--- src/rtl/count_seq_pkg.sv ---
// Shared types and constants for the count window sequencer.
// Build option: COINC_EN adds an all-channel coincidence beat to every drain.
package count_seq_pkg;

  typedef enum logic [1:0] {
    ST_IDLE,
    ST_COUNT,
    ST_FLUSH,
    ST_DONE
  } state_e;

  localparam int OUT_CH_W = 4;
  localparam int MAX_CH   = 8;

  function automatic int beats_per_drain(input int num_ch);
`ifdef COINC_EN
    return num_ch + 1;
`else
    return num_ch;
`endif
  endfunction

endpackage

--- src/rtl/sat_counter.sv ---
// Saturating event counter with clear. The sum output is the count including
// this cycle's increment, so a snapshot taken on the clearing edge loses nothing.
module sat_counter #(
  parameter int W = 24
) (
  input  logic         clk,
  input  logic         rst_n,
  input  logic         inc,
  input  logic         clr,
  input  logic         clr_inc,
  output logic [W-1:0] sum,
  output logic         sum_sat
);

  logic [W-1:0] count_q, count_d;
  logic         sat_q, sat_d;
  logic         at_max;

  // sat marks that at least one increment was dropped at full scale
  always_comb begin
    at_max  = (count_q == {W{1'b1}});
    sum     = count_q;
    if (inc && !at_max) sum = count_q + W'(1);
    sum_sat = sat_q | (inc & at_max);
    if (clr) begin
      count_d = W'(clr_inc);
      sat_d   = 1'b0;
    end else begin
      count_d = sum;
      sat_d   = sum_sat;
    end
  end

  always_ff @(posedge clk or negedge rst_n) begin
    if (!rst_n) begin
      count_q <= '0;
      sat_q   <= 1'b0;
    end else begin
      count_q <= count_d;
      sat_q   <= sat_d;
    end
  end

endmodule

--- src/rtl/count_window_sequencer.sv ---
// Counts shaped pulses over back-to-back windows and streams each window's
// snapshot out as valid/ready beats. Build option: COINC_EN (coincidence beat).
module count_window_sequencer
  import count_seq_pkg::*;
#(
  parameter int NUM_CH = 2,
  parameter int CNT_W  = 24,
  parameter int WIN_W  = 32,
  parameter int NWIN_W = 16
) (
  input  logic                clk,
  input  logic                rst_n,
  input  logic                start,
  input  logic                abort,
  input  logic [WIN_W-1:0]    window_len,
  input  logic [NWIN_W-1:0]   num_windows,
  input  logic [NUM_CH-1:0]   pulse,
  output logic                busy,
  output logic                win_tick,
  output logic                out_valid,
  input  logic                out_ready,
  output logic [NWIN_W-1:0]   out_win,
  output logic [OUT_CH_W-1:0] out_ch,
  output logic [CNT_W-1:0]    out_count,
  output logic                out_sat,
  output logic                overrun,
  output logic                done
);

  localparam int NBEAT = beats_per_drain(NUM_CH);
  localparam logic [OUT_CH_W-1:0] LAST_BEAT = OUT_CH_W'(NBEAT - 1);

  if (NUM_CH < 1 || NUM_CH > MAX_CH) begin : g_bad_num_ch
    $error("NUM_CH out of range");
  end

  state_e                         state_q, state_d;
  logic [WIN_W-1:0]               len_q, len_d;
  logic [WIN_W-1:0]               cyc_q, cyc_d;
  logic [NWIN_W-1:0]              nwin_q, nwin_d;
  logic [NWIN_W-1:0]              win_q, win_d;
  logic [NWIN_W-1:0]              snap_win_q, snap_win_d;
  logic [NBEAT-1:0][CNT_W-1:0]    snap_cnt_q, snap_cnt_d;
  logic [NBEAT-1:0]               snap_sat_q, snap_sat_d;
  logic                           drain_q, drain_d;
  logic [OUT_CH_W-1:0]            beat_q, beat_d;
  logic                           overrun_q, overrun_d;

  logic [NBEAT-1:0]               inc_vec;
  logic [NBEAT-1:0][CNT_W-1:0]    sum_vec;
  logic [NBEAT-1:0]               sum_sat_vec;
  logic counting, tick, last_win, hs, drain_end, load_ok, start_acc, clr;

  always_comb begin
    counting  = (state_q == ST_COUNT);
    tick      = counting && (cyc_q == len_q - WIN_W'(1));
    last_win  = (win_q == nwin_q - NWIN_W'(1));
    hs        = drain_q && out_ready;
    drain_end = hs && (beat_q == LAST_BEAT);
    load_ok   = !drain_q || drain_end;
    start_acc = (state_q == ST_IDLE) && start && !abort;
    clr       = abort || start_acc || tick;
    inc_vec   = '0;
    for (int i = 0; i < NUM_CH; i++) inc_vec[i] = pulse[i] & counting;
`ifdef COINC_EN
    inc_vec[NUM_CH] = (&pulse) & counting;
`endif
  end

  // Pulses on the boundary edge belong to the ending window, so a cleared
  // counter always restarts from zero.
  for (genvar g = 0; g < NBEAT; g++) begin : g_cnt
    sat_counter #(.W(CNT_W)) u_cnt (
      .clk     (clk),
      .rst_n   (rst_n),
      .inc     (inc_vec[g]),
      .clr     (clr),
      .clr_inc (1'b0),
      .sum     (sum_vec[g]),
      .sum_sat (sum_sat_vec[g])
    );
  end

  always_comb begin
    state_d    = state_q;
    len_d      = len_q;
    cyc_d      = cyc_q;
    nwin_d     = nwin_q;
    win_d      = win_q;
    snap_win_d = snap_win_q;
    snap_cnt_d = snap_cnt_q;
    snap_sat_d = snap_sat_q;
    drain_d    = drain_q;
    beat_d     = beat_q;
    overrun_d  = overrun_q;

    if (abort) begin
      state_d = ST_IDLE;
      drain_d = 1'b0;
      beat_d  = '0;
    end else begin
      if (hs) begin
        if (drain_end) begin
          drain_d = 1'b0;
          beat_d  = '0;
        end else begin
          beat_d = beat_q + OUT_CH_W'(1);
        end
      end
      // A window ending mid-drain is dropped so the pending snapshot stays intact
      if (tick) begin
        if (load_ok) begin
          snap_cnt_d = sum_vec;
          snap_sat_d = sum_sat_vec;
          snap_win_d = win_q;
          drain_d    = 1'b1;
          beat_d     = '0;
        end else begin
          overrun_d = 1'b1;
        end
      end

      case (state_q)
        ST_IDLE: begin
          if (start) begin
            len_d      = (window_len == '0) ? WIN_W'(1) : window_len;
            nwin_d     = num_windows;
            cyc_d      = '0;
            win_d      = '0;
            snap_win_d = '0;
            snap_cnt_d = '0;
            snap_sat_d = '0;
            drain_d    = 1'b0;
            beat_d     = '0;
            overrun_d  = 1'b0;
            state_d    = (num_windows == '0) ? ST_DONE : ST_COUNT;
          end
        end
        ST_COUNT: begin
          if (tick) begin
            cyc_d = '0;
            win_d = win_q + NWIN_W'(1);
            if (last_win) state_d = ST_FLUSH;
          end else begin
            cyc_d = cyc_q + WIN_W'(1);
          end
        end
        ST_FLUSH: begin
          if (!drain_d) state_d = ST_DONE;
        end
        default: state_d = ST_IDLE;
      endcase
    end
  end

  always_ff @(posedge clk or negedge rst_n) begin
    if (!rst_n) begin
      state_q    <= ST_IDLE;
      len_q      <= '0;
      cyc_q      <= '0;
      nwin_q     <= '0;
      win_q      <= '0;
      snap_win_q <= '0;
      snap_cnt_q <= '0;
      snap_sat_q <= '0;
      drain_q    <= 1'b0;
      beat_q     <= '0;
      overrun_q  <= 1'b0;
    end else begin
      state_q    <= state_d;
      len_q      <= len_d;
      cyc_q      <= cyc_d;
      nwin_q     <= nwin_d;
      win_q      <= win_d;
      snap_win_q <= snap_win_d;
      snap_cnt_q <= snap_cnt_d;
      snap_sat_q <= snap_sat_d;
      drain_q    <= drain_d;
      beat_q     <= beat_d;
      overrun_q  <= overrun_d;
    end
  end

  always_comb begin
    out_count = '0;
    out_sat   = 1'b0;
    for (int i = 0; i < NBEAT; i++) begin
      if (beat_q == OUT_CH_W'(i)) begin
        out_count = snap_cnt_q[i];
        out_sat   = snap_sat_q[i];
      end
    end
  end

  assign busy      = (state_q != ST_IDLE);
  assign done      = (state_q == ST_DONE);
  assign win_tick  = tick;
  assign out_valid = drain_q;
  assign out_ch    = beat_q;
  assign out_win   = snap_win_q;
  assign overrun   = overrun_q;

endmodule

--- config.mk ---
export PLATFORM = asap7
export DESIGN_NAME = count_window_sequencer
export DESIGN_NICKNAME = d
export VERILOG_FILES = /design/src/rtl/count_seq_pkg.sv /design/src/rtl/sat_counter.sv /design/src/rtl/count_window_sequencer.sv
export SDC_FILE = /design/constraint.sdc
export NUM_CORES = 1
export LEC_CHECK = 0
export ABC_AREA = 0
export BUFFER_PORTS_ARGS = -buffer_cell BUFx2_ASAP7_75t_R
export CELL_PAD_IN_SITES_DETAIL_PLACEMENT = 1
export CELL_PAD_IN_SITES_GLOBAL_PLACEMENT = 1
export CORE_ASPECT_RATIO = 1.75
export CORE_MARGIN = 1.5
export CORE_UTILIZATION = 30
export CORNER = TC
export DETAILED_ROUTE_END_ITERATION = 6
export PLACE_DENSITY_LB_ADDON = 0.1
export SKIP_LAST_GASP = 1
export SLEW_MARGIN = 25
export SYNTH_ARGS = -nofsm -noshare
export SYNTH_HDL_FRONTEND = slang
export SYNTH_SLANG_ARGS = --single-unit
--- constraint.sdc ---
# times in ps, capacitances in fF
create_clock -name clk -period 1160 [get_ports clk]
set_input_delay 116 -clock clk [delete_from_list [all_inputs] [get_ports clk]]
set_output_delay 116 -clock clk [all_outputs]
set_load 5 [all_outputs]
Yosys cells after proc, flatten, opt, wreduce, memory -nomap -nowiden
Cells that the tools add are included.
{ "word_totals": {"reg_bits": 220, "latch_bits": 0, "ram_bits": 0, "mem_bits_ro": 0, "input_bits": 55, "output_inout_bits": 50, "word_cells": 123, "memories": 0} }
{ "classes": {"n_addsub": 7, "mul": 0, "div_mod_pow": 0, "n_lt_le_gt_ge": 0, "n_eq_ne": 14, "shifts": 0, "muxes": 55, "bitwise_logic": 7, "reduce_logical": 24} }
{ "ops": {"columns": ["cell", "count"], "rows": [
  ["48-bit 2-to-1 mux", 4],
  ["24-bit 2-to-1 mux", 6],
  ["16-bit 2-to-1 mux", 6],
  ["32-bit 2-to-1 mux", 3],
  ["32-bit case mux with 2 select lines", 1],
  ["24-bit by 1-bit adder with 24-bit output, second input constant", 2],
  ["24-bit equality test, second input constant", 2],
  ["32-bit by 1-bit adder with 32-bit output, second input constant", 1],
  ["32-bit equality test", 1],
  ["32-bit zero test", 1],
  ["16-bit case mux with 2 select lines", 1],
  ["32-bit by 1-bit subtractor with 32-bit output, second input constant", 1],
  ["4-bit 2-to-1 mux", 7],
  ["2-bit 2-to-1 mux", 10],
  ["16-bit by 1-bit adder with 16-bit output, second input constant", 1],
  ["16-bit equality test", 1],
  ["16-bit zero test", 1],
  ["1-bit 2-to-1 mux", 16],
  ["16-bit by 1-bit subtractor with 16-bit output, second input constant", 1],
  ["3-bit != test, second input constant", 3],
  ["4-bit AND reduction", 2],
  ["1-bit logical AND", 7],
  ["2-bit case mux with 3 select lines", 1],
  ["3-bit AND reduction", 2],
  ["14 further kinds", 26]
]} }

Longest topological paths before layout
Gate-level depths: netlist (run 1).
{ "logic_depth": {"depth_word": 10, "ltp_mapped": 14, "depth_no_buf": 9} }

Cells and area by module
A second synthesis (run 1) with hierarchy kept.
{ "hier_totals": {"cells_unflattened": 1385, "area_unflattened_um2": 203.712} }
{ "modules_own_cells": {"columns": ["mod", "instances", "cells_per_inst", "area_per_inst_um2", "seq_area_each_um2"], "rows": [
  ["count_window_sequencer", 1, 1044, 155.962, 64.444],
  ["sat_counter (g_cnt[1].u_cnt)", 1, 175, 24.057, 9.477],
  ["sat_counter (g_cnt[0].u_cnt)", 1, 166, 23.692, 9.477]
]} }

Worst setup path after synthesis (run 1)
OpenSTA, ideal clock, no wires.
{ "synth_path": {"path_type": "reg2out", "from": "register len_q[1]", "to": "output port win_tick", "arrival_ps": 392.3, "required_time_ps": 1044.0, "slack_ps": 651.7, "path_stages_with_launch": 11, "n_path_buf": 2, "cell_sequence": "DFFASRHQNx1 > AND4x2 > BUFx3 > AND5x2 > XNOR2x2 > AND4x1 > AND4x1 > AND4x1 > BUFx3 > NAND2x1 > INVx1"} }
{ "synth_via": {"elab_chain_len": 3} }
{ "synth_rtl": {"columns": ["item", "line_no", "rtl"], "rows": [
  ["start: declaration", "count_window_sequencer.sv:38", "logic [WIN_W-1:0] len_q, len_d;"],
  ["start signal: assignment", "count_window_sequencer.sv:171", "len_q <= len_d;"],
  ["32-bit by 1-bit subtractor with 32-bit output", "count_window_sequencer.sv:56", "tick = counting && (cyc_q == len_q - WIN_W'(1));"],
  ["32-bit equality test", "count_window_sequencer.sv:56", null],
  ["1-bit logical AND", "count_window_sequencer.sv:56", null],
  ["end: declaration", "count_window_sequencer.sv:19", "output logic win_tick,"]
]} }
No other way between the ends.

Worst setup path in the final report (run 1)
{ "layout_path": {"from": "register len_q[2]", "to": "output port win_tick"} }
Same word-level chain as after synthesis.

==> results of run 1 <==
==> sequential cells by signal, indices dropped and copies added (netlist names) <==
register and flops:
g_cnt.u_cnt.count_q 48, snap_cnt_q 48, cyc_q 32, len_q 32, nwin_q 16, out_win 16
win_q 16, out_ch 4, g_cnt.u_cnt.sat_q 2, snap_sat_q 2, state_q 2, out_valid 1
overrun 1
==> critical path, stage by stage (launching register included) <==
cell and delay (ps):
DFFASRHQNx1 72, AND4x2 84, AND4x1 79, AND5x1 57
OA22x2 29, AND2x2 21, AND4x1 66, NAND2x1 30
INVx1 29, BUFx2 34
==> cells by family after synthesis <==
group,synth area share
AND/OR/NAND/NOR,0.2526
buffers and inverters,0.05593
flip-flops,0.4425
XOR/XNOR,0.08509
AO/OA/AOI/OAI,0.1637
other,0.0002321
==> synth_stat cells (36+ instances only) <==
master / count / area share
NOR2x1: 67 / 0.031
OAI21x1: 36 / 0.022
XOR2x2: 48 / 0.041
INVx1: 120 / 0.028
OA211x2: 36 / 0.022
XNOR2x2: 52 / 0.044
DFFASRHQNx1: 220 / 0.44
AND2x2: 60 / 0.028
AO22x1: 43 / 0.030
OR3x1: 50 / 0.023
AO21x1: 74 / 0.034
OR4x1: 40 / 0.022
AND3x1: 90 / 0.042
BUFx2: 51 / 0.020
NAND2x1: 73 / 0.034
==> routing by layer <==
metal / vias up / global-route usage
M3: 339 / 0.1828
M4: 60 / 0.01170
M5: 0 / 0.01314
M6: 0 / 0
M1: 4829 / -
M2: 7769 / 0.1588
M7: - / 0
==> per-stage QoR <==
step / std cells / setup slack (ps) / power [mW] / cell area (um^2)
2_1_floorplan: 1495 / 651.7 / 0.2551 / 198.1
3_3_place_gp: 1786 / 509.3 / 0.2751 / 208.3
3_5_place_dp: 1788 / 507.3 / 0.2763 / 208.6
4_1_cts: 1812 / 436.2 / 0.4585 / 214.2
5_1_grt: 1814 / 421.8 / 0.4712 / 215.1
6_report: 1814 / 445.5 / 0.4542 / 215.1
==> final timing paths <==
| check | from | endpoint | slack, ps | depth (start not counted) |
|---|---|---|---|---|
| min | rst_n | snap_cnt_q[43] | 28 | 1 |
| max | len_q[2] | win_tick | 446 | 9 |
| max reg2reg | len_q[2] | snap_cnt_q[21] | 500 | 9 |
| min in group clk | window_len[4] | len_q[4] | 53 | 2 |
| min reg2reg | out_win[12] | out_win[12] | 57 | 1 |
| max in group asynchronous | rst_n | out_ch[2] | 950 | 3 |
==> cell type report <==
class	instances	area, um^2
clock buffers	24	5.672
flip-flops and latches	220	83.40
inverters	120	5.249
multi-input cells	871	94.51
repair buffers	115	9.550
well taps	244	7.115
tie cells	220	9.623
fillers	3490	407.5
==> power groups by stage <==
| stage | Sequential (mW) | Combinational, mW | Clock (mW) |
|---|---|---|---|
| after detailed placement | 0.172 | 0.105 | 0 |
| after global routing | 0.169 | 0.111 | 0.192 |
| final | 0.168 | 0.105 | 0.181 |
| after floorplan | 0.165 | 0.0904 | 0 |
| after global placement | 0.171 | 0.104 | 0 |
| after CTS | 0.168 | 0.105 | 0.185 |
==> qor.txt, run 1 <==
status: complete, no violations
worst-case clock skew: 8.563 ps
combinational share of power: 0.231
Inserted Clock Buffers: 14
min-delay worst type: in -> async
CTS clock-pin slew for the worst setup and hold paths: 19 ps
dpl hpwl: 3917 um
Area Growth Syn to Fin: 14.12%
Site Rows: 122
clock latency at the later pin of the worst-skew pair: 84 ps
global-route wire length before repair: 7591 um
Congestion Overflow GR: 0
CP startpoint kind: flip-flop
Top FF cell, synth: DFFASRHQNx1
Rel. slew slack: 0.2759
# clock sinks: 220
Required @ worst endpoint: 1044 ps
nature of the critical path endpoint: primary output
ys async rst share: 1.000
Vias/cell: 7.165
H-tree levels: 1
final setup fails: 0
Final Core Density: 0.3455
Psw: 0.1578 mW
routed wl M3: 2929 um
Tcrit/Tclk final: 0.6159
Initial Utilization: 0.3028
Synth Instances: 1276
setup_tns: 0 ps
Ports: 105
gr usage total: 0.07678
leakage: 147.4 nW
Initial DRC Count: 236
Tightest Pin Transition: 231.7 ps
core area: 622.6 um^2
Synthesis Warnings: 1
routed wl M4: 205 um
IO Port Bufs: 104
Worst EP arrival: 598 ps
clock root cell: BUFx8
Routed WL per cell: 2.859 um
WS Path Type: reg -> out
GPL Wtd Cong: 0.5715
post-CTS setup buffers: 0
Worst VDD drop: 1.119 mV
sw frac: 0.3475
routed wire length: 5187 um
clk buf depth: 3
ant diodes: 0
via count: 12997
DRT M2 WL: 1951 um
die span in y: 36.16 um
internal power: 0.2962 mW
RSZ-0062 raised after global routing: no
Synth Cell Area: 188.5 um^2
Synth Register Bits: 220
detailed-route DRC error count: 0
crit-path max FO: 25
die footprint: 793.6 um^2
Layout Nets: 1617
Clock power frac: 0.399
pin count of the biggest net entering global routing: 96
WHS: 27.87 ps
Resize count post-CTS: 0
final hold violations: 0
Pre-antenna DRT Iters: 3
vias in the first global route: 12269
syn_area_per_cell: 0.1477 um^2
Synth cell types: 39
Slew Limit Fails: 0
f_max: 1400 MHz
min Tclk post-route: 714.5 ps
CTS tree: built
Reg power frac: 0.369
leading cell types in the layout, fill and taps excluded: 220 x DFFASRHQNx1, 220 x TIEHIx1, 120 x INVx1
max layer used: M5
Seq/Total Area, Yosys: 0.4425
die width: 21.95 um
layout cell share with drive strength beyond 1: 0.2503
Hold Buf Count CTS: 0
PwrDens: 2111 nW/um^2
DRT antenna net count: 0
Max-Cap Viols: 0
Power figures use the tool's default switching activity.
==> inputs of run 2 (changes only) <==
- ABC_AREA: 0 -> 1
- clock period: 1160 -> 640 ps (I/O delays scaled with it)
==> qor.txt, run 2 <==
status: complete, no violations
top cells by count, synth: 243 x INVx1, 235 x NOR2x1, 220 x DFFASRHQNx1, 162 x NAND2x1, 116 x OAI21x1
clock latency at the later pin of the worst-skew pair: 88 ps
Synth cell types: 41
Worst VDD drop: 1.870 mV
Tcrit/Tclk final: 0.9337
ant diodes: 0
CP Capture Point: win_tick
Area Growth Syn to Fin: 13.99%
leading cell types in the layout, fill and taps excluded: 243 x INVx1, 235 x NOR2x1, 220 x DFFASRHQNx1, 220 x TIEHIx1, 162 x NAND2x1
Worst EP arrival: 534 ps
DRT antenna net count: 0
IO Port Bufs: 104
crit-path max FO: 11
ys async rst share: 1.000
cell taking the most area after synthesis: DFFASRHQNx1
dpl cell area: 244.7 um^2
CTS tree: built
Synth top area share: 0.3745
Hold Buf Count CTS: 33
worst-case clock skew: 9.128 ps
Synthesis Warnings: 1
Site Rows: 133
vias in the first global route: 14575
via count: 15036
RSZ-0062 raised after global routing: no
Ports: 105
die footprint: 921.1 um^2
syn_area_per_cell: 0.1350 um^2
f_max: 1673 MHz
top-count cell post-synth: INVx1
H-tree levels: 1
Routed WL per cell: 2.787 um
worst r2r src: len_q[1]
Required @ worst endpoint: 576 ps
global-route wire length before repair: 9171 um
leakage: 173.4 nW
routed wire length: 6290 um
Inserted Clock Buffers: 15
core area: 738.8 um^2
clk buf depth: 3
gr usage total: 0.08145
Initial DRC Count: 236
Resize count post-CTS: 0
final hold violations: 0
Layout Nets: 2037
die span in y: 39.04 um
Rel. slew slack: 0.2280
Max-Cap Viols: 0
die width: 23.59 um
Synth Register Bits: 220
commonest non-fill, non-tap cell in the layout: INVx1
Initial Utilization: 0.3014
CP startpoint kind: flip-flop
setup_tns: 0 ps
Pre-antenna DRT Iters: 4
final setup fails: 0
Seq/Total Area, Yosys: 0.3745
min Tclk post-route: 597.6 ps
min-delay worst type: in -> reg
post-CTS setup buffers: 0
# clock sinks: 220
R2R cell count: 16
layout cell share with drive strength beyond 1: 0.2135
dpl hpwl: 5051 um
Final Instance Area: 253.8 um^2
Top FF cell, synth: DFFASRHQNx1
WS Path Type: reg -> out
Slew Limit Fails: 0
Area contributors post-synth: DFFASRHQNx1 37%, NOR2x1 9.2%, XOR2x2 7.1%
RR Endpoint: win_q[8]
Vias/cell: 6.662
CTS clock-pin slew for the worst setup and hold paths: 17 ps
GPL Wtd Cong: 0.5523
Synth Instances: 1649
Congestion Overflow GR: 0
Tightest Pin Transition: 247.0 ps
r2r setup slk: 76 ps
nature of the critical path endpoint: primary output
clock root cell: BUFx8
detailed-route DRC error count: 0
pin count of the biggest net entering global routing: 79
Synth Cell Area: 222.7 um^2
Largest regs: g_cnt.u_cnt.count_q x48, snap_cnt_q x48
PwrDens: 6092 nW/um^2
Worst Setup SP: len_q[1]
run 2: changes by cell type after synthesis, moves of 34 or more:
cell     change
NOR2x1     +168
INVx1      +123
NAND2x1     +89
OAI21x1     +80
XOR2x2      +51
NAND3x1     +38
OR3x1       -37
OA211x2     -34
run 2: report_power, final:
part / total [mW] / switching (mW) / leakage [nW] / internal, mW
Combinational: 0.766 / 0.454 / 132 / 0.313
Clock: 0.346 / 0.166 / 9.10 / 0.180
Sequential: 0.434 / 0.0878 / 32.5 / 0.346
run 2: cell type report:
cell class / count / area, um^2
Multi-Input combinational cell: 1112 / 122.6
Tie cell: 220 / 9.623
Inverter: 251 / 11.12
Timing Repair Buffer: 162 / 13.18
Clock buffer: 21 / 5.307
Fill cell: 4292 / 485.0
Clock inverter: 5 / 0.8602
Sequential cell: 220 / 83.40
Tap cell: 266 / 7.757
run 2: metal layers:
layer  track usage  up-vias  wire length [um]
M4         0.01160       69               226
M3          0.2072      389              3795
M1               -     5745                 -
M5         0.01553        0               138
M6               0        0                 0
M2          0.1519     8833              2129
M7               0        -                 0
run 2: worst max-delay path: stages (launching register included):
cell and delay [ps]:
DFFASRHQNx1 87, NAND2x2 30, NOR2x2 40, NAND2x2 45, NOR2x2 28, AOI21x1 25
INVx2 15, NAND2x1 23, NOR2x1 16, NOR2x1 14, NAND2x1 14, INVx1 14
NAND3x1 18, NOR3x2 27, BUFx2 38
run 2: cells by family after synthesis:
| family | count (synthesis) | share of synthesized area |
|---|---|---|
| DFF | 220 | 0.3745 |
| and+or+nand+nor | 649 | 0.2869 |
| xor gates and xnor gates | 120 | 0.08649 |
| other | 1 | 0.0001964 |
| buffers and inverters | 316 | 0.07484 |
| AOI/OAI and AO/OA | 343 | 0.1770 |
run 2: through the flow:
step           power, mW  hold WS, ps  utilization  setup slack [ps]  instances
3_3_place_gp       1.209        57.86       0.3313             85.60       2196
2_1_floorplan      1.095        42.84            -             165.1       1868
4_1_cts            1.566       0.9672       0.3429             34.59       2255
5_1_grt            1.614        4.200       0.3436             15.27       2257
3_5_place_dp       1.213        58.13       0.3313             80.00       2196
6_report           1.546        11.03       0.3436             42.42       2257
run 2: how the worst min path moves through the flow:
| stage | from | slack, ps | depth (start not counted) | end |
|---|---|---|---|---|
| 2_1_floorplan | rst_n | 43 | 0 | cyc_q[0] |
| 5_1_grt | num_windows[9] | 4 | 3 | nwin_q[9] |
| 3_5_place_dp | out_win[2] | 58 | 1 | out_win[2] |
| 6_report | num_windows[9] | 11 | 3 | nwin_q[9] |
| 3_3_place_gp | out_win[2] | 58 | 1 | out_win[2] |
| 4_1_cts | window_len[30] | 1 | 2 | len_q[30] |
==> inputs of run 3 (changes only) <==
- CTS_BUF_LIST: default -> BUFx16f_ASAP7_75t_R
==> qor.txt, run 3 (synthesized netlist as in run 2, its figures left out) <==
status: complete, no violations
H-tree levels: 1
DRT M2 WL: 2125 um
Tcrit/Tclk final: 0.9100
nature of the critical path endpoint: primary output
dpl hpwl: 5051 um
Worst Setup SP: len_q[1]
leading cell types in the layout, fill and taps excluded: 245 x INVx1, 235 x NOR2x1, 220 x DFFASRHQNx1, 220 x TIEHIx1, 162 x NAND2x1
R2R cell count: 16
Congestion Overflow GR: 0
PwrDens: 6117 nW/um^2
leakage: 171.0 nW
f_max: 1717 MHz
routed wl M3: 3783 um
detailed-route DRC error count: 0
Tightest Pin Transition: 252.7 ps
crit-path max FO: 11
CTS clock-pin slew for the worst setup and hold paths: 17 ps
min Tclk post-route: 582.4 ps
Slew Limit Fails: 0
pin count of the biggest net entering global routing: 79
routed wl M4: 211 um
Initial DRC Count: 216
Area Growth Syn to Fin: 12.83%
Vias/cell: 6.686
clk buf depth: 3
Placement Setup Slack: 80.00 ps
worst-case clock skew: 7.443 ps
Layout Nets: 2004
Pwr Total: 1.537 mW
Final Instance Area: 251.2 um^2
IO Port Bufs: 104
CTS tree: built
layout cell share with drive strength beyond 1: 0.1992
DRT antenna net count: 0
Site Rows: 133
Rel. slew slack: 0.2103
CP startpoint kind: flip-flop
die width: 23.59 um
setup_tns: 0 ps
setup ws final: 57.59 ps
final hold violations: 0
via count: 14869
Pre-antenna DRT Iters: 4
global-route wire length before repair: 9123 um
die span in y: 39.04 um
die footprint: 921.1 um^2
Initial Utilization: 0.3014
Inserted Clock Buffers: 15
core area: 738.8 um^2
clock root cell: BUFx16f
RSZ-0062 raised after global routing: no
Ports: 105
gr usage total: 0.08100
GPL Wtd Cong: 0.5523
final setup fails: 0
routed wire length: 6257 um
Required @ worst endpoint: 576 ps
Worst VDD drop: 1.872 mV
WS Path Type: reg -> out
Largest regs: g_cnt.u_cnt.count_q x48, snap_cnt_q x48
vias in the first global route: 14416
Routed WL per cell: 2.813 um
ant diodes: 0
# clock sinks: 220
dpl cell area: 244.7 um^2
commonest non-fill, non-tap cell in the layout: INVx1
Max-Cap Viols: 0
min-delay worst type: in -> async
clock latency at the later pin of the worst-skew pair: 73 ps
Worst EP arrival: 518 ps
worst r2r src: len_q[1]
==> run 3: final timing paths <==
path | end | slack, ps
setup / recovery | win_tick | 58
hold / removal | g_cnt[1].u_cnt.count_q[5] | 3
setup reg to reg | win_q[8] | 75
hold reg to reg | out_win[2] | 58
max in group asynchronous | cyc_q[13] | 482
min in group clk | nwin_q[8] | 13
==> run 3: what timing repair did <==
action,CTS,global route
resized for setup,0,0
endpoints found under the hold margin,10,0
setup buffers,0,0
setup endpoints to repair,0,0
hold buffers,1,0
==> run 3: layer usage <==
| metal | vias up | global-route usage | share of wire |
|---|---|---|---|
| M1 | 5679 | - | - |
| M2 | 8765 | 0.1516 | 0.34 |
| M3 | 355 | 0.2064 | 0.60 |
| M4 | 70 | 0.01085 | 0.034 |
| M5 | 0 | 0.01510 | 0.022 |
| M6 | 0 | 0 | 0 |
| M7 | - | 0 | 0 |
==> run 3: metrics by stage <==
stage	cells	hold slack, ps	util
after floorplan	1868	42.84	-
after global placement	2196	57.86	0.3313
after detailed placement	2196	58.13	0.3313
after CTS	2223	5.619	0.3395
after global routing	2224	2.528	0.3401
final	2224	2.870	0.3401
==> run 3: cell type report <==
| type | instances | area (um^2) |
|---|---|---|
| flip-flops and latches | 220 | 83.40 |
| repair buffers | 129 | 10.77 |
| multi-input cells | 1112 | 122.6 |
| clock buffers | 15 | 4.811 |
| inverters | 251 | 11.12 |
| clock inverters | 11 | 1.181 |
| well taps | 266 | 7.757 |
| fillers | 4263 | 487.6 |
| tie cells | 220 | 9.623 |
==> run 3: report_power, final <==
part           switching (mW)  leakage [nW]  internal [mW]  total [mW]
sequential             0.0878          32.5          0.346       0.434
clock                   0.168          8.88          0.171       0.339
combinational           0.453           130          0.310       0.763
==> run 3: critical path, stage by stage (launching register included) <==
cell and delay, ps:
DFFASRHQNx1 87, NAND2x2 30, NOR2x2 40, NAND2x2 45, NOR2x2 28, AOI21x1 25
INVx2 15, NAND2x1 23, NOR2x1 16, NOR2x1 14, NAND2x1 14, INVx1 14
NAND3x1 18, NOR3x2 28, BUFx2 38
